This run uses the IHP SG13G2 PDK with a modified .lib file. The gates' delay, capacitance and power values were changed, so the results differ from those of the original IHP SG13G2. The other PDK files (.lef, .gds, wire RC) are unchanged.

[src/rtl/core_sequencer.sv]
// core_sequencer: multi-cycle FETCH/DECODE/EXECUTE/MEM/WB control FSM for the RV32I core
module core_sequencer #(
  parameter int TIMEOUT = 16,
  parameter int CNT_W   = 32
) (
  input  logic             clk,
  input  logic             n_rst,
  input  logic [6:0]       opcode,
  input  logic             branch_taken,
  input  logic             mem_ready,
  input  logic             halt_req,
  output logic             mem_req,
  output logic             mem_we,
  output logic             mem_sel_instr,
  output logic             ir_en,
  output logic             pc_en,
  output logic             pc_sel_branch,
  output logic             reg_wr_en,
  output logic             halted,
  output logic [1:0]       err,
  output logic [CNT_W-1:0] instret
);
  localparam int WW = $clog2(TIMEOUT);

  typedef enum logic [2:0] {IDLE, FETCH, DECODE, EXECUTE, MEM, WB, HALT} state_t;

  state_t        state;
  state_t        fetch_nxt;
  logic          armed;
  logic [WW-1:0] wait_cnt;
  logic          is_ld, is_st, is_br, legal, expired;

  // opcode class decode plus Mealy strobe generation from the state register
  always_comb begin
    is_ld         = opcode == 7'b0000011;
    is_st         = opcode == 7'b0100011;
    is_br         = opcode == 7'b1100011;
    legal         = is_ld || is_st || is_br || opcode == 7'b0110011 || opcode == 7'b0010011;
    fetch_nxt     = halt_req ? HALT : FETCH;
    mem_req       = state == FETCH || state == MEM;
    mem_sel_instr = state == FETCH;
    mem_we        = state == MEM && is_st;
    expired       = mem_req && !mem_ready && wait_cnt == WW'(TIMEOUT - 1);
    ir_en         = state == FETCH && mem_ready;
    pc_en         = (state == EXECUTE && is_br) || (state == MEM && is_st && mem_ready) || state == WB;
    pc_sel_branch = state == EXECUTE && is_br && branch_taken;
    reg_wr_en     = state == WB;
    halted        = state == HALT;
  end

  // state sequencing, memory wait counter, halt cause and retirement count
  always_ff @(posedge clk or negedge n_rst) begin
    if (!n_rst) begin
      state    <= IDLE;
      armed    <= 1'b0;
      wait_cnt <= '0;
      err      <= 2'b00;
      instret  <= '0;
    end else begin
      armed    <= 1'b1;
      wait_cnt <= (mem_req && !mem_ready) ? wait_cnt + 1'b1 : '0;
      if (pc_en) instret <= instret + 1'b1;
      case (state)
        IDLE:    if (armed) state <= fetch_nxt;
        FETCH:   if (mem_ready) state <= DECODE;
                 else if (expired) begin
                   state <= HALT;
                   err   <= 2'b10;
                 end
        DECODE:  if (legal) state <= EXECUTE;
                 else begin
                   state <= HALT;
                   err   <= 2'b01;
                 end
        EXECUTE: state <= is_br ? fetch_nxt : (is_ld || is_st) ? MEM : WB;
        MEM:     if (mem_ready) state <= is_st ? fetch_nxt : WB;
                 else if (expired) begin
                   state <= HALT;
                   err   <= 2'b10;
                 end
        WB:      state <= fetch_nxt;
        default: state <= HALT;
      endcase
    end
  end
endmodule

[config.mk]
export PLATFORM = ihp-sg13g2
export DESIGN_NAME = core_sequencer
export DESIGN_NICKNAME = d
export VERILOG_FILES = /design/src/rtl/core_sequencer.sv
export SDC_FILE = /design/constraint.sdc
export NUM_CORES = 1
export LEC_CHECK = 0
export ABC_AREA = 1
export BUFFER_PORTS_ARGS = -buffer_cell sg13g2_buf_2
export CORE_MARGIN = 20
export CORE_UTILIZATION = 58
export DETAILED_ROUTE_END_ITERATION = 7
export LIB_FILES = /design/modified/sg13g2_stdcell_typ_1p20V_25C.lib
export PLACE_DENSITY_LB_ADDON = 0.1
export SLEW_MARGIN = 30
export SYNTH_ARGS = -nofsm -noshare
export SYNTH_HDL_FRONTEND = slang
export SYNTH_SLANG_ARGS = --single-unit
[constraint.sdc]
create_clock -name clk -period 2 [get_ports clk]
set_input_delay 0.1 -clock clk [delete_from_list [all_inputs] [get_ports clk]]
set_output_delay 0.1 -clock clk [all_outputs]
set_load 0.005 [all_outputs]
[ihp-sg13g2_excerpts/config.mk]
# Excerpt of ihp-sg13g2/config.mk
# The design's config.mk overrides what is set with ?=.
export DONT_USE_CELLS += \
sg13g2_lgcp_1 \
sg13g2_sighold \
sg13g2_slgcp_1 \
sg13g2_dfrbp_2
export MIN_ROUTING_LAYER    ?= Metal2
export MAX_ROUTING_LAYER    ?= Metal5
[ihp-sg13g2_excerpts/tech.lef]
# Excerpt of ihp-sg13g2/lef/sg13g2_tech.lef
LAYER Metal1
  TYPE ROUTING ;
  DIRECTION HORIZONTAL ;
  PITCH 0.42 ;
  WIDTH 0.16 ;
END Metal1
LAYER Metal2
  TYPE ROUTING ;
  DIRECTION VERTICAL ;
  PITCH 0.48 ;
  WIDTH 0.20 ;
END Metal2
LAYER Metal3
  TYPE ROUTING ;
  DIRECTION HORIZONTAL ;
  PITCH 0.42 ;
  WIDTH 0.20 ;
END Metal3
LAYER Metal4
  TYPE ROUTING ;
  DIRECTION VERTICAL ;
  PITCH 0.48 ;
  WIDTH 0.20 ;
END Metal4
LAYER Metal5
  TYPE ROUTING ;
  DIRECTION HORIZONTAL ;
  PITCH 0.42 ;
  WIDTH 0.20 ;
END Metal5
# Excerpt of ihp-sg13g2/lef/sg13g2_stdcell.lef
SITE CoreSite
  CLASS CORE ;
  SIZE 0.48 BY 3.78 ;
END CoreSite
[ihp-sg13g2_excerpts/setRC.tcl]
# Excerpt of ihp-sg13g2/setRC.tcl
# kohm/um and pF/um, for estimates until the routed wires are extracted.
set_layer_rc -layer Metal2 -resistance 2.53519E-03 -capacitance 1.69121E-04
set_layer_rc -layer Metal3 -resistance 1.54329E-03 -capacitance 1.82832E-04
set_layer_rc -layer Metal4 -resistance 6.31424E-04 -capacitance 1.66454E-04
set_layer_rc -layer Metal5 -resistance 6.84051E-04 -capacitance 8.57431E-05
set_wire_rc -signal -resistance 2.07259E-03 -capacitance 1.73072E-04
set_wire_rc -clock -resistance 2.48603E-03 -capacitance 1.44812E-04
[ihp-sg13g2_excerpts/modified/cells.lib]
/* Modified .lib (not the original IHP SG13G2 values) */
/* Excerpt of the modified library that the flow read. It holds, for a selection of cell families,
   the type with the most total area after synthesis of the first run. It also covers part of the
   worst setup path after layout of the first run. Some of that path's arcs have their delay table,
   with only the index points near the path's slews and loads. Where several tables fit an arc's
   edges, the slowest sets its delay; tables that set no delay on this path are left out. Further
   tables are examples, with their first few index points only. Everything else is left out. */
/* /design/modified/sg13g2_stdcell_typ_1p20V_25C.lib (modified) */
library (sg13g2_stdcell_typ_1p20V_25C) {
  delay_model : table_lookup;
  capacitive_load_unit (1,pf);
  leakage_power_unit : "1pW";
  time_unit : "1ns";
  voltage_unit : "1V";
  nom_voltage : 1.2;
  power_lut_template (POWER_7x7ds1) {
    variable_1 : input_transition_time;
    variable_2 : total_output_net_capacitance;
  }
  lu_table_template (TIMING_DELAY_7x7ds1) {
    variable_1 : input_net_transition;
    variable_2 : total_output_net_capacitance;
  }
  power_lut_template (passive_POWER_7x1ds1) {
    variable_1 : input_transition_time;
  }
  cell (sg13g2_a21oi_1) {
    area : 9.072;
    cell_leakage_power : 73.2653;
    pin (Y) {
      direction : "output";
      function : "!((A1*A2)+B1)";
      timing () {
        related_pin : "A1";
        timing_sense : negative_unate;
        timing_type : combinational;
        cell_rise (TIMING_DELAY_7x7ds1) {
          index_1 ("0.0186, 0.0966");
          index_2 ("0.001, 0.0234");
          values ( \
            "0.0656743, 0.250184", \
            "0.101707, 0.295627" \
          );
        }
      }
    }
    pin (A1) {
      direction : "input";
      capacitance : 0.0030742;
    }
    pin (A2) {
      direction : "input";
      capacitance : 0.00311048;
    }
    pin (B1) {
      direction : "input";
      capacitance : 0.00293586;
    }
  }
  cell (sg13g2_dfrbpq_1) {
    area : 48.9888;
    cell_leakage_power : 622.83;
    pin (Q) {
      direction : "output";
      function : "IQ";
      timing () {
        related_pin : "CLK";
        timing_sense : non_unate;
        timing_type : rising_edge;
        cell_rise (TIMING_DELAY_7x7ds1) {
          index_1 ("0.0186, 0.0966");
          index_2 ("0.0234, 0.039, 0.0648");
          values ( \
            "0.310178, 0.370821, 0.471439", \
            "0.363583, 0.424388, 0.524504" \
          );
        }
      }
    }
    pin (CLK) {
      direction : "input";
      capacitance : 0.00296356;
      internal_power () {
        rise_power (passive_POWER_7x1ds1) {
          index_1 ("0.0186, 0.0966, 0.174");
          values ( \
            "0.00773276, 0.00746235, 0.00748083" \
          );
        }
      }
    }
    pin (D) {
      direction : "input";
      capacitance : 0.00151899;
    }
    pin (RESET_B) {
      direction : "input";
      capacitance : 0.00544273;
    }
    ff (IQ,IQN) {
      clear : "RESET_B'";
      clocked_on : "CLK";
      next_state : "D";
    }
  }
  cell (sg13g2_inv_1) {
    area : 5.4432;
    cell_leakage_power : 56.0728;
    pin (Y) {
      direction : "output";
      function : "!(A)";
      timing () {
        related_pin : "A";
        timing_sense : negative_unate;
        timing_type : combinational;
        cell_rise (TIMING_DELAY_7x7ds1) {
          index_1 ("0.0186, 0.0966, 0.174");
          index_2 ("0.001, 0.0234");
          values ( \
            "0.0185082, 0.0764072", \
            "0.0358501, 0.114641", \
            "0.0445134, 0.144927" \
          );
        }
      }
      internal_power () {
        related_pin : "A";
        rise_power (POWER_7x7ds1) {
          index_1 ("0.0186, 0.0966");
          index_2 ("0.001, 0.0234");
          values ( \
            "0.000774369, 0.00099579", \
            "0.000774139, 0.000872534" \
          );
        }
      }
    }
    pin (A) {
      direction : "input";
      capacitance : 0.0030395;
    }
  }
  cell (sg13g2_nand2_1) {
    area : 7.2576;
    cell_leakage_power : 70.6837;
    pin (Y) {
      direction : "output";
      function : "!(A*B)";
    }
    pin (A) {
      direction : "input";
      capacitance : 0.00253962;
    }
    pin (B) {
      direction : "input";
      capacitance : 0.00262075;
    }
  }
  cell (sg13g2_nand2_2) {
    area : 10.8864;
    pin (Y) {
      direction : "output";
      function : "!(A*B)";
      timing () {
        related_pin : "A";
        timing_sense : negative_unate;
        timing_type : combinational;
        cell_fall (TIMING_DELAY_7x7ds1) {
          index_1 ("0.174, 0.3294, 0.6408");
          index_2 ("0.001, 0.0468");
          values ( \
            "0.0719467, 0.244953", \
            "0.0908392, 0.312276", \
            "0.118216, 0.41261" \
          );
        }
      }
    }
    pin (A) {
      direction : "input";
      capacitance : 0.00492063;
    }
    pin (B) {
      direction : "input";
      capacitance : 0.00502755;
    }
  }
  cell (sg13g2_nor2_1) {
    area : 7.2576;
    cell_leakage_power : 70.485;
    pin (Y) {
      direction : "output";
      function : "!(A+B)";
      timing () {
        related_pin : "A";
        timing_sense : negative_unate;
        timing_type : combinational;
        cell_rise (TIMING_DELAY_7x7ds1) {
          index_1 ("0.0966, 0.174");
          index_2 ("0.001, 0.0234");
          values ( \
            "0.0610179, 0.189757", \
            "0.0729752, 0.215012" \
          );
        }
      }
      internal_power () {
        related_pin : "B";
        rise_power (POWER_7x7ds1) {
          index_1 ("0.0186, 0.0966");
          index_2 ("0.001, 0.0234");
          values ( \
            "0.00118087, 0.00140174", \
            "0.00113677, 0.00126783" \
          );
        }
      }
    }
    pin (A) {
      direction : "input";
      capacitance : 0.00234132;
    }
    pin (B) {
      direction : "input";
      capacitance : 0.00224768;
    }
  }
  cell (sg13g2_nor2b_1) {
    area : 9.072;
    pin (Y) {
      direction : "output";
      function : "!(A+!B_N)";
      timing () {
        related_pin : "B_N";
        timing_sense : positive_unate;
        timing_type : combinational;
        cell_rise (TIMING_DELAY_7x7ds1) {
          index_1 ("0.0966, 0.174");
          index_2 ("0.001, 0.0234, 0.039");
          values ( \
            "0.098049, 0.220396, 0.304162", \
            "0.1181, 0.240615, 0.324351" \
          );
        }
      }
    }
    pin (A) {
      direction : "input";
      capacitance : 0.00225108;
    }
    pin (B_N) {
      direction : "input";
      capacitance : 0.00174477;
    }
  }
  cell (sg13g2_nor3_2) {
    area : 16.3296;
    pin (Y) {
      direction : "output";
      function : "!(A+B+C)";
      timing () {
        related_pin : "C";
        timing_sense : negative_unate;
        timing_type : combinational;
        cell_rise (TIMING_DELAY_7x7ds1) {
          index_1 ("0.0966, 0.174, 0.3294");
          index_2 ("0.001, 0.0468");
          values ( \
            "0.0646605, 0.26304", \
            "0.0779257, 0.291507", \
            "0.0961508, 0.346711" \
          );
        }
      }
    }
    pin (A) {
      direction : "input";
      capacitance : 0.00443496;
    }
    pin (B) {
      direction : "input";
      capacitance : 0.00442889;
    }
    pin (C) {
      direction : "input";
      capacitance : 0.00429032;
    }
  }
  cell (sg13g2_o21ai_1) {
    area : 9.072;
    cell_leakage_power : 94.98;
    pin (Y) {
      direction : "output";
      function : "!((A1+A2)*B1)";
      timing () {
        related_pin : "A1";
        timing_sense : negative_unate;
        timing_type : combinational;
        cell_rise (TIMING_DELAY_7x7ds1) {
          index_1 ("0.0186, 0.0966");
          index_2 ("0.001, 0.0234, 0.039");
          values ( \
            "0.0815466, 0.272825, 0.4038", \
            "0.116325, 0.312359, 0.44368" \
          );
        }
      }
    }
    pin (A1) {
      direction : "input";
      capacitance : 0.00249495;
    }
    pin (A2) {
      direction : "input";
      capacitance : 0.00247204;
    }
    pin (B1) {
      direction : "input";
      capacitance : 0.00237513;
    }
  }
  cell (sg13g2_tiehi) {
    area : 7.2576;
    cell_leakage_power : 63.292;
    pin (L_HI) {
      direction : "output";
      function : "1";
    }
  }
  cell (sg13g2_xnor2_1) {
    area : 14.5152;
    cell_leakage_power : 214.244;
    pin (Y) {
      direction : "output";
      function : "!(A^B)";
      timing () {
        related_pin : "B";
        timing_sense : positive_unate;
        timing_type : combinational;
        when : "A";
        cell_rise (TIMING_DELAY_7x7ds1) {
          index_1 ("0.0966, 0.174, 0.3294");
          index_2 ("0.001, 0.0234, 0.039");
          values ( \
            "0.0943111, 0.158542, 0.199156", \
            "0.114378, 0.17945, 0.220258", \
            "0.142723, 0.210142, 0.250753" \
          );
        }
      }
    }
    pin (A) {
      direction : "input";
      capacitance : 0.0053407;
    }
    pin (B) {
      direction : "input";
      capacitance : 0.00483389;
    }
  }
}
(results with the modified .lib)
==> Cells and area after synthesis of the first run, for the excerpt's cell types <==
{ "synth_cell_usage": {"columns": ["cell_type", "n", "total_area_um2"], "rows": [
  ["dfrbpq_1", 42, 2057.5],
  ["nor2_1", 48, 348.4],
  ["inv_1", 52, 283.0],
  ["xnor2_1", 19, 275.8],
  ["nand2_1", 14, 101.6],
  ["nor3_2", 6, 98.0],
  ["a21oi_1", 10, 90.7],
  ["nor2b_1", 8, 72.6],
  ["nand2_2", 4, 43.5],
  ["o21ai_1", 2, 18.1],
  ["tiehi", 1, 7.3],
  ["types not in the excerpt (12)", 46, 495.2],
  ["total", 252, 3891.8]
]} }

==> Cell delays on the worst setup path of the routed design of the first run <==
With extracted wires. A load is pins plus wire; the timer also models wire resistance, so a delay can differ from the table's value at that load.
{ "layout_launch": {"kind": "register to register", "launch_clk_at_ns": 0.2549} }
{ "layout_arcs": {"columns": ["cell_type", "pins", "edges", "wire_delay_in_ns", "in_slew_ns", "fanout", "load_pF", "arc_delay_ns", "t_out_ns"], "rows": [
  ["dfrbpq_1", "CLK to Q", "rise to rise", 0.0000, 0.0522, 5, 0.0241, 0.3358, 0.5907],
  ["nor2b_1", "B_N to Y", "rise to rise", 0.0002, 0.1452, 1, 0.0033, 0.1231, 0.7140],
  ["nand3_1", "A to Y", "rise to fall", 0.0000, 0.0487, 2, 0.0062, 0.1027, 0.8168],
  ["nor2_1", "A to Y", "fall to rise", 0.0000, 0.1000, 2, 0.0071, 0.0968, 0.9137],
  ["nand2_1", "A to Y", "rise to fall", 0.0001, 0.0798, 2, 0.0120, 0.1206, 1.0343],
  ["nor4_2", "B to Y", "fall to rise", 0.0001, 0.1024, 4, 0.0208, 0.2345, 1.2689],
  ["nand2_2", "A to Y", "rise to fall", 0.0003, 0.2182, 7, 0.0326, 0.2055, 1.4747],
  ["nor3_2", "C to Y", "fall to rise", 0.0007, 0.1705, 2, 0.0092, 0.1155, 1.5909],
  ["xnor2_1", "B to Y", "rise to rise", 0.0001, 0.1038, 1, 0.0021, 0.0993, 1.6902]
]} }
{ "layout_capture": {"t_arrival_ns": 1.6903, "t_required_ns": 2.0884, "path_slack_ns": 0.3982} }

(results with the modified .lib)
==> results of run 1 <==
-- layout make-up --
cell class                      count  area, um^2
Clock buffer                        9         131
Clock inverter                      6        32.7
Fill cell                         285        1580
Sequential cell                    42        2060
Multi-Input combinational cell    156        1540
Inverter                           53         290
Tie cell                            1        7.26
Timing Repair Buffer               60         532
-- worst min-delay path by stage --
| stage | from | end | cells after the start |
|---|---|---|---|
| final | n_rst | instret[29] | 1 |
| after global routing | n_rst | instret[29] | 1 |
| after CTS | n_rst | instret[28] | 1 |
| after detailed placement | wait_cnt[0] | wait_cnt[0] | 1 |
| after global placement | wait_cnt[0] | wait_cnt[0] | 1 |
| after floorplan | n_rst | armed | 0 |
-- per-stage QoR --
| stage | hold WS (ps) | util | instance area (um^2) | worst slack, ps | std cells |
|---|---|---|---|---|---|
| 2_1_floorplan | 236 | - | 3890 | 638 | 252 |
| 3_3_place_gp | 344 | 0.717 | 4420 | 472 | 312 |
| 3_5_place_dp | 350 | 0.717 | 4420 | 412 | 312 |
| 4_1_cts | 108 | 0.744 | 4590 | 398 | 327 |
| 5_1_grt | 95.4 | 0.744 | 4590 | 188 | 327 |
| 6_report | 120 | 0.744 | 4590 | 398 | 327 |
-- power breakdown --
part	switching, mW	internal (mW)
clock	0.189	0.110
sequential	0.000243	0.765
combinational	0.0182	0.00622
-- cells in the final DEF, fill, tap and decap left out, types with 6 or more instances in the layout --
cell type  instances
inv_1             58
dfrbpq_1          42
nor3_2             6
a21oi_1           10
nand2_1           14
buf_4              9
xnor2_1           19
nor2b_1            8
nor3_1            11
nand3_1            7
buf_1              7
nor2_1            48
buf_2             53
-- kinds of logic after synthesis --
logic type / count (synthesis)
AND/OR/NAND/NOR: 118
buffers and inverters: 53
flip-flops: 42
XOR/XNOR: 23
AO/OA/AOI/OAI: 15
other: 1
-- flip-flops by register name (all words and copies together), names as in the netlist --
signal    flops
state         3
instret      32
err           2
wait_cnt      4
armed         1
-- metal layers --
layer   track usage  share of wire  routed length [um]
Metal5            0              0                   0
Metal4            0          0.017                 108
Metal3        0.103           0.43                2760
Metal2        0.165           0.55                3570
==> metrics.txt, run 1 <==
outcome=finished, final reports clean; H-tree Lvls=3; final routed DRC violation total=0; Worst-Skew Late Latency=260 ps; CTS resizes=0; Max IR drop VDD=2.74 mV; RSZ-0062 raised after global routing=no; Distinct cells, synth=23; Least-Margin Pin Slew=267 ps; CP Launch Type=register; vias per std cell=5.19; clk_skew=6.84 ps; XOR/XNOR Fraction of Synth Area=0.0858; period utilization=0.801; CP delay by family, top=simple AND/OR/NAND/NOR gates; Layout area overhead=17.9%; Pre-antenna DRT Iters=4; Max Root-Sink Buffers=2; TritonCTS buffer count=9; Simple-Gate Fraction of Synth Area=0.273; pins over their fanout limit=0; die area=0.0149 mm^2; register area share after synthesis=0.529; Reg-to-Reg Start=instret[2]; Crit-path slowest cell=dfrbpq_1; initial antenna violation count=0; CTS Hold Bufs=0; Final Max Tran Viols=0; Antenna Nets Post-Route=0; Mapped Cells=252; P_leak=132 nW; r2r setup slk=400 ps; IO Count=54; CP Cell Sequence=nor2b_1, nand3_1, nor2_1, nand2_1, nor4_2, nand2_2, nor3_2, xnor2_1; maxcap violations=0; Post-Synthesis Cell Area=0.00389 mm^2; post-synthesis net count=264; Die X=122 um; postcts setup bufs=0; DR WL/cell=19.7 um; Arrival @ worst endpoint=1690 ps; first-pass GRT wire length=10.5 mm; Max Freq=0.624 GHz; most numerous cell in the Yosys netlist=inv_1; Syn. warnings=1; Worst Path Buf+Inv=0; CTS Root Cell=buf_4; Die H=122 um; WS Path Type=reg -> reg; Post-synth top cells=inv_1 (52), nor2_1 (48), dfrbpq_1 (42); Final TNS setup=0 ps; Power per Cell Area=237 mW/mm^2; Starting Density=0.631; RR Endpoint=instret[31]; worst hold path class=in -> async; # rows=20; Layout Nets=335; Yosys reg bits=42; Final Hold Vio Count=0; top-area cell type share of the netlist area=0.529; CP required=2090 ps; GRT overflow=0; ANT cells=0; vias in the first global route=1,748; total global-route track usage=0.0650; Core Area=0.00617 mm^2; clock tree sinks=42; Slew HR=0.893; crit path launch=instret[2]; Critical Path Sink=instret[31]; drt total wl=6.44 mm; PnR Total Power=1.09 mW; crit path max fanout=7; largest net degree at the start of global routing=9; Tapcell Cnt=0; Synth Flop Type=dfrbpq_1; initial drt markers=86; HPWL after detailed placement=5.33 mm; routed vias=1,696; top cells by area, synth=dfrbpq_1 (53%), nor2_1 (9.0%), inv_1 (7.3%); Worst path depth=8; post-synthesis mux area share=0; Final setup viols=0; port bufs=53; Clock Pin Slew Worst Setup and Hold Paths=50 ps; post-synthesis compound-gate area fraction=0.0363; main combinational cell family by area after synthesis=simple AND/OR/NAND/NOR gates; average cell area after synthesis=15.4 um^2; min Tclk post-route=1600 ps; Routability Congestion=0.517; Worst Setup End Kind=register; R2R cell count=8; CTS tree=done; slowest stage delay, CP=340 ps; share of cells above drive strength 1=0.254; leading area contributor after synthesis=dfrbpq_1
Note: power is estimated with default switching activity, not from simulation.
==> inputs of run 2 (changes only) <==
--- a/config.mk
+++ b/config.mk
@@ -8,7 +8,7 @@
 export ABC_AREA = 1
 export BUFFER_PORTS_ARGS = -buffer_cell sg13g2_buf_2
 export CORE_MARGIN = 20
-export CORE_UTILIZATION = 58
+export CORE_UTILIZATION = 54
 export DETAILED_ROUTE_END_ITERATION = 7
 export LIB_FILES = /design/modified/sg13g2_stdcell_typ_1p20V_25C.lib
 export PLACE_DENSITY_LB_ADDON = 0.1
==> constraint.sdc (replaced) <==
create_clock -name clk -period 1.6 [get_ports clk]
set_input_delay 0.08 -clock clk [delete_from_list [all_inputs] [get_ports clk]]
set_output_delay 0.08 -clock clk [all_outputs]
set_load 0.005 [all_outputs]
(results with the modified .lib)
==> metrics.txt, run 2 (synthesized netlist as in run 1, its figures left out) <==
outcome=finished, final reports clean; Metal3 GRT Util=0.105 (+0.00279); die area=0.0156 mm^2 (+4.9%); Place WS=45.8 ps (-366 ps); combinational fraction of design power=0.023 (about the same); GRT overflow=0 (unchanged); Max IR drop VDD=1.75 mV (-36%); CP required=1690 ps (-400 ps); Pint=1.10 mW (+25%); Die H=125 um (+2.4%); pins over their fanout limit=0 (unchanged); Clock power frac=0.278 (+0.003); total global-route track usage=0.0658 (+0.000858); routed vias=1,820 (+7.3%); largest net degree at the start of global routing=9 (unchanged); PnR Total Power=1.37 mW (+26%); final routed DRC violation total=0 (unchanged); Final Max Tran Viols=0 (unchanged); period utilization=0.923 (+0.122); drt total wl=7.22 mm (+12%); area of the multi-input gates=0.00157 mm^2 (+1.9%); Metal4 wire length=155 um (+44%); Layout area overhead=21.4%; RR Endpoint=instret[27]; clk_skew=7.26 ps (+0.423 ps); Layout Nets=349 (+4.2%); clock tree sinks=42 (unchanged); Reg power frac=0.699 (-0.003); CTS tree=done; Power per Cell Area=290 mW/mm^2 (+22%); Metal2 Usage GRT=0.165 (+0.000656); Core Util, Final=0.705 (-0.0387); port bufs=53 (unchanged); Routability Congestion=0.499 (-3.4%); vias in the first global route=1,869 (+6.9%); DRT Metal2 WL=3.93 mm (+10%); maxcap violations=0 (unchanged); Worst-Skew Late Latency=270 ps (about the same); Starting Density=0.580 (-0.0505); Most Crowded Layer GR=Metal2; Slew HR=0.890 (-0.00376); WS Path Type=reg -> reg; Final setup viols=0 (unchanged); TritonCTS buffer count=9 (unchanged); min Tclk post-route=1480 ps (-125 ps); Regs by FF count=instret (32), wait_cnt (4), state (3); Max Root-Sink Buffers=2 (unchanged); Tapcell Cnt=0 (unchanged); Final Hold Vio Count=0 (unchanged); share of cells above drive strength 1=0.279 (+0.0248); Worst Setup End Kind=register; FILL cells=333 (+17%); DR WL/cell=21.2 um (+7.5%); CP Launch Type=register; Largest register FFs=32 (unchanged); Hold WS=101 ps (-19.7 ps); H-tree Lvls=3 (unchanged); IO Count=54 (unchanged); R2R cell count=10 (+2); first-pass GRT wire length=11.3 mm (+7.5%); P_leak=159 nW (+20%); DR WL Metal3=3.13 mm (+13%); Pre-antenna DRT Iters=4 (unchanged); Reg-to-Reg Start=instret[3]; Reg area=0.00206 mm^2 (+0.26%); worst hold path class=in -> async; r2r setup slk=120 ps (-280 ps); commonest non-fill, non-tap cell in the layout=inv_1; Arrival @ worst endpoint=1570 ps (-120 ps); Net Switching=0.267 mW (+28%); crit path max fanout=7 (unchanged); Antenna Nets Post-Route=0 (unchanged); # rows=21 (+5.0%); HPWL after detailed placement=5.75 mm (+7.9%); Die X=125 um (+2.4%); most frequent cells in the layout=inv_1 (57), buf_2 (54), nor2_1 (45), dfrbpq_1 (39), buf_1 (20); Max Freq=0.677 GHz (+8.4%); vias per std cell=5.34 (+2.9%); Switching Share=0.195 (+0.00402); largest reg by FF count=instret; initial antenna violation count=0 (unchanged); Core Area=0.00671 mm^2 (+8.7%); initial drt markers=92 (+7.0%); ANT cells=0 (unchanged); CTS Root Cell=buf_4; final setup margin=123 ps (-275 ps); Clock Pin Slew Worst Setup and Hold Paths=50 ps (about the same); GR Layer Usage Metal4=0 (unchanged); Least-Margin Pin Slew=276 ps (+9.44 ps)
-- run 2: metal layers --
metal,part of all wire,vias up
Metal1,-,980
Metal2,0.54,812
Metal3,0.43,28
Metal4,0.021,0
Metal5,0,-
-- run 2: area by class of cell --
type | instances | share of cell area
Clock inverter | 6 | 0.00691
Multi-Input combinational cell | 156 | 0.331
Timing Repair Buffer | 74 | 0.134
Clock buffer | 9 | 0.0276
Sequential cell | 42 | 0.436
Inverter | 53 | 0.0618
Tie cell | 1 | 0.00154
-- run 2: worst max-delay path by stage --
stage	cells after the start	endpoint	startpoint
floorplan	8	instret[31]	instret[2]
global placement	13	instret[12]	state[1]
detailed placement	14	instret[16]	state[1]
CTS	14	instret[16]	state[1]
global route	10	instret[27]	instret[3]
finish	10	instret[27]	instret[3]
-- run 2: what timing repair did --
action | in CTS | in global routing
hold buffers | 0 | 0
resized for setup | 0 | 12
setup buffers | 0 | 7
setup endpoints to repair | 0 | 20
-- run 2: per-stage QoR --
| step | TNS, ps | area, um^2 | instances |
|---|---|---|---|
| floorplan | 0 | 3890 | 252 |
| global placement | 0 | 4470 | 319 |
| detailed placement | 0 | 4470 | 319 |
| CTS | 0 | 4640 | 334 |
| global route | -16.9 | 4730 | 341 |
| finish | 0 | 4730 | 341 |
-- run 2: power by group through the flow --
stage	combinational, mW	sequential, mW	clock [mW]
floorplan	0.00504	0.971	0
global placement	0.0311	0.971	0
detailed placement	0.0314	0.971	0
CTS	0.0316	0.956	0.396
global route	0.0352	0.955	0.435
finish	0.0312	0.957	0.381
-- run 2: critical path, cell delays in order, from the launching register on --
cell	delay, ps
dfrbpq_1	280
inv_1	80
nor2b_1	60
nand3_1	130
nor2_2	90
nand2_2	70
nor4_2	180
nand2_2	180
nor3_2	100
nor2_1	60
nor2_1	70
==> inputs of run 3 (changes only) <==
--- a/config.mk
+++ b/config.mk
@@ -9,8 +9,10 @@
 export BUFFER_PORTS_ARGS = -buffer_cell sg13g2_buf_2
 export CORE_MARGIN = 20
 export CORE_UTILIZATION = 54
+export CTS_BUF_LIST = sg13g2_buf_16
 export DETAILED_ROUTE_END_ITERATION = 7
 export LIB_FILES = /design/modified/sg13g2_stdcell_typ_1p20V_25C.lib
+export MAX_ROUTING_LAYER = Metal4
 export PLACE_DENSITY_LB_ADDON = 0.1
 export SLEW_MARGIN = 30
 export SYNTH_ARGS = -nofsm -noshare
(results with the modified .lib)
==> metrics.txt, run 3 (synthesized netlist as in run 1, its figures left out) <==
outcome=finished, final reports clean; Arrival @ worst endpoint=1490 ps (-80 ps); period utilization=0.924 (about the same); Crit-path slowest cell=dfrbpq_1; Switching Share=0.194 (-0.000619); Layout area overhead=28.2%; share of cells above drive strength 1=0.271 (-0.00800); slowest stage delay, CP=290 ps (about the same); FILL cells=297 (-11%); dpl cell area=0.00447 mm^2 (unchanged); vias per std cell=5.28 (-1.0%); clock tree sinks=42 (unchanged); vias in the first global route=1,903 (+1.8%); Final Max Tran Viols=0 (unchanged); Worst Setup End Kind=register; Max Freq=0.676 GHz (about the same); IO Count=54 (unchanged); initial antenna violation count=0 (unchanged); pins over their fanout limit=0 (unchanged); r2r setup slk=120 ps (about the same); Worst Path Buf+Inv=1 (unchanged); Die X=125 um (unchanged); Core Util, Final=0.744 (+0.0392); CTS tree=done; Net Switching=0.361 mW (+35%); R2R cell count=7 (-3); Routability Congestion=0.619 (+24%); routed vias=1,796 (-1.3%); Max Root-Sink Buffers=2 (unchanged); most frequent cells in the layout=inv_1 (57), buf_2 (54), nor2_1 (46), dfrbpq_1 (41); Tapcell Cnt=0 (unchanged); Regs by FF count=instret (32), wait_cnt (4), state (3); DRT Metal2 WL=4.22 mm (+7.3%); min Tclk post-route=1480 ps (+1.10 ps); DR WL Metal3=3.15 mm (+0.54%); total global-route track usage=0.0945 (+0.0286); Starting Density=0.580 (unchanged); Layout Nets=348 (-0.29%); Antenna Nets Post-Route=0 (unchanged); largest net degree at the start of global routing=9 (unchanged); Largest register FFs=32 (unchanged); WS Path Type=reg -> reg; largest reg by FF count=instret; Least-Margin Pin Slew=294 ps (+17.1 ps); Final Cell Area=0.00499 mm^2 (+5.6%); Pre-antenna DRT Iters=4 (unchanged); combinational fraction of design power=0.017 (-0.006); Metal4 wire length=65 um (-58%); CTS Root Cell=buf_16; ANT cells=0 (unchanged); crit path max fanout=7 (unchanged); Reg power frac=0.518 (-0.181); Clock power frac=0.465 (+0.187); Reg-to-Reg Start=instret[14]; CP delay by family, top=simple AND/OR/NAND/NOR gates; P_leak=155 nW (-2.4%); drt total wl=7.44 mm (+3.0%); TritonCTS buffer count=9 (unchanged); RR Endpoint=instret[31]; Final Hold Vio Count=0 (unchanged); final routed DRC violation total=0 (unchanged); die area=0.0156 mm^2 (unchanged); CP Launch Type=register; Hold WS=188 ps (+87.0 ps); clk_skew=7.11 ps (-0.154 ps); Die H=125 um (unchanged); Power per Cell Area=372 mW/mm^2 (+29%); H-tree Lvls=3 (unchanged); Pint=1.50 mW (+36%); Worst-Skew Late Latency=190 ps (-80 ps); Core Area=0.00671 mm^2 (unchanged); Max IR drop VDD=2.30 mV (+32%); HPWL after detailed placement=5.75 mm (unchanged); Final TNS setup=0 ps (unchanged); GRT overflow=0 (unchanged); CP Cell Sequence=inv_1, nor3_1, nand4_1, nor4_2, nand2_2, nor3_2, xnor2_1; Final setup viols=0 (unchanged); first-pass GRT wire length=11.8 mm (+3.8%); maxcap violations=0 (unchanged); DR WL/cell=21.9 um (+3.3%); # rows=21 (unchanged); worst hold path class=in -> async; Slew HR=0.883 (-0.00683); Clock Pin Slew Worst Setup and Hold Paths=30 ps (-20 ps); CP required=1610 ps (-80 ps); initial drt markers=59 (-36%); port bufs=53 (unchanged); commonest non-fill, non-tap cell in the layout=inv_1
[run 3: cell types whose count changed in the layout (fill, tap and decap cells not counted), sizes merged]
cell / change
buf: -1
[run 3: how the worst max path moves through the flow]
stage,startpoint,end,slack (ps),cells past startpoint
final,instret[14],instret[31],120,7
after detailed placement,state[1],instret[16],50,14
after floorplan,instret[2],instret[31],240,8
after CTS,state[1],instret[15],4,12
after global placement,state[1],instret[12],130,13
after global routing,instret[14],instret[30],-4,8
[run 3: routing by layer]
metal | vias to the layer above | GRT usage | part of all wire
Metal5 | - | - | 0
Metal2 | 799 | 0.178 | 0.57
Metal4 | 0 | 0 | 0.0087
Metal3 | 16 | 0.103 | 0.42
Metal1 | 981 | - | -
[run 3: power groups by stage]
stage / registers (mW) / logic (mW) / clock network, mW
floorplan: 0.971 / 0.00504 / 0
global placement: 0.971 / 0.0311 / 0
detailed placement: 0.971 / 0.0314 / 0
CTS: 0.963 / 0.0318 / 0.876
global route: 0.962 / 0.0355 / 0.918
finish: 0.963 / 0.0315 / 0.864
[run 3: repair_timing]
| item | 4_1_cts | 5_1_grt |
|---|---|---|
| hold buffers | 0 | 0 |
| hold endpoints to repair | 0 | 0 |
| resized for setup | 0 | 9 |
| setup buffers | 0 | 6 |
| setup endpoints to repair | 0 | 18 |
[run 3: worst reg2reg max path, stage by stage, from the launching register on]
cell and delay [ps]:
dfrbpq_1 290, inv_1 60, nor3_1 140, nand4_1 210, nor4_2 190, nand2_2 190, nor3_2 110, xnor2_1 100
[run 3: area by class of cell]
| class | count | area (um^2) | area share |
|---|---|---|---|
| flip-flops and latches | 42 | 2060 | 0.413 |
| repair buffers | 73 | 628 | 0.126 |
| multi-input cells | 156 | 1560 | 0.313 |
| clock buffers | 9 | 408 | 0.0818 |
| tie cells | 1 | 7.26 | 0.00145 |
| inverters | 53 | 292 | 0.0585 |
| clock inverters | 6 | 32.7 | 0.00655 |
[run 3: per-stage QoR]
step	total power, mW	std cells	worst slack, ps
global route	1.92	340	-4.05
floorplan	0.976	252	238
global placement	1.00	319	127
finish	1.86	340	122
CTS	1.87	334	3.80
detailed placement	1.00	319	45.8
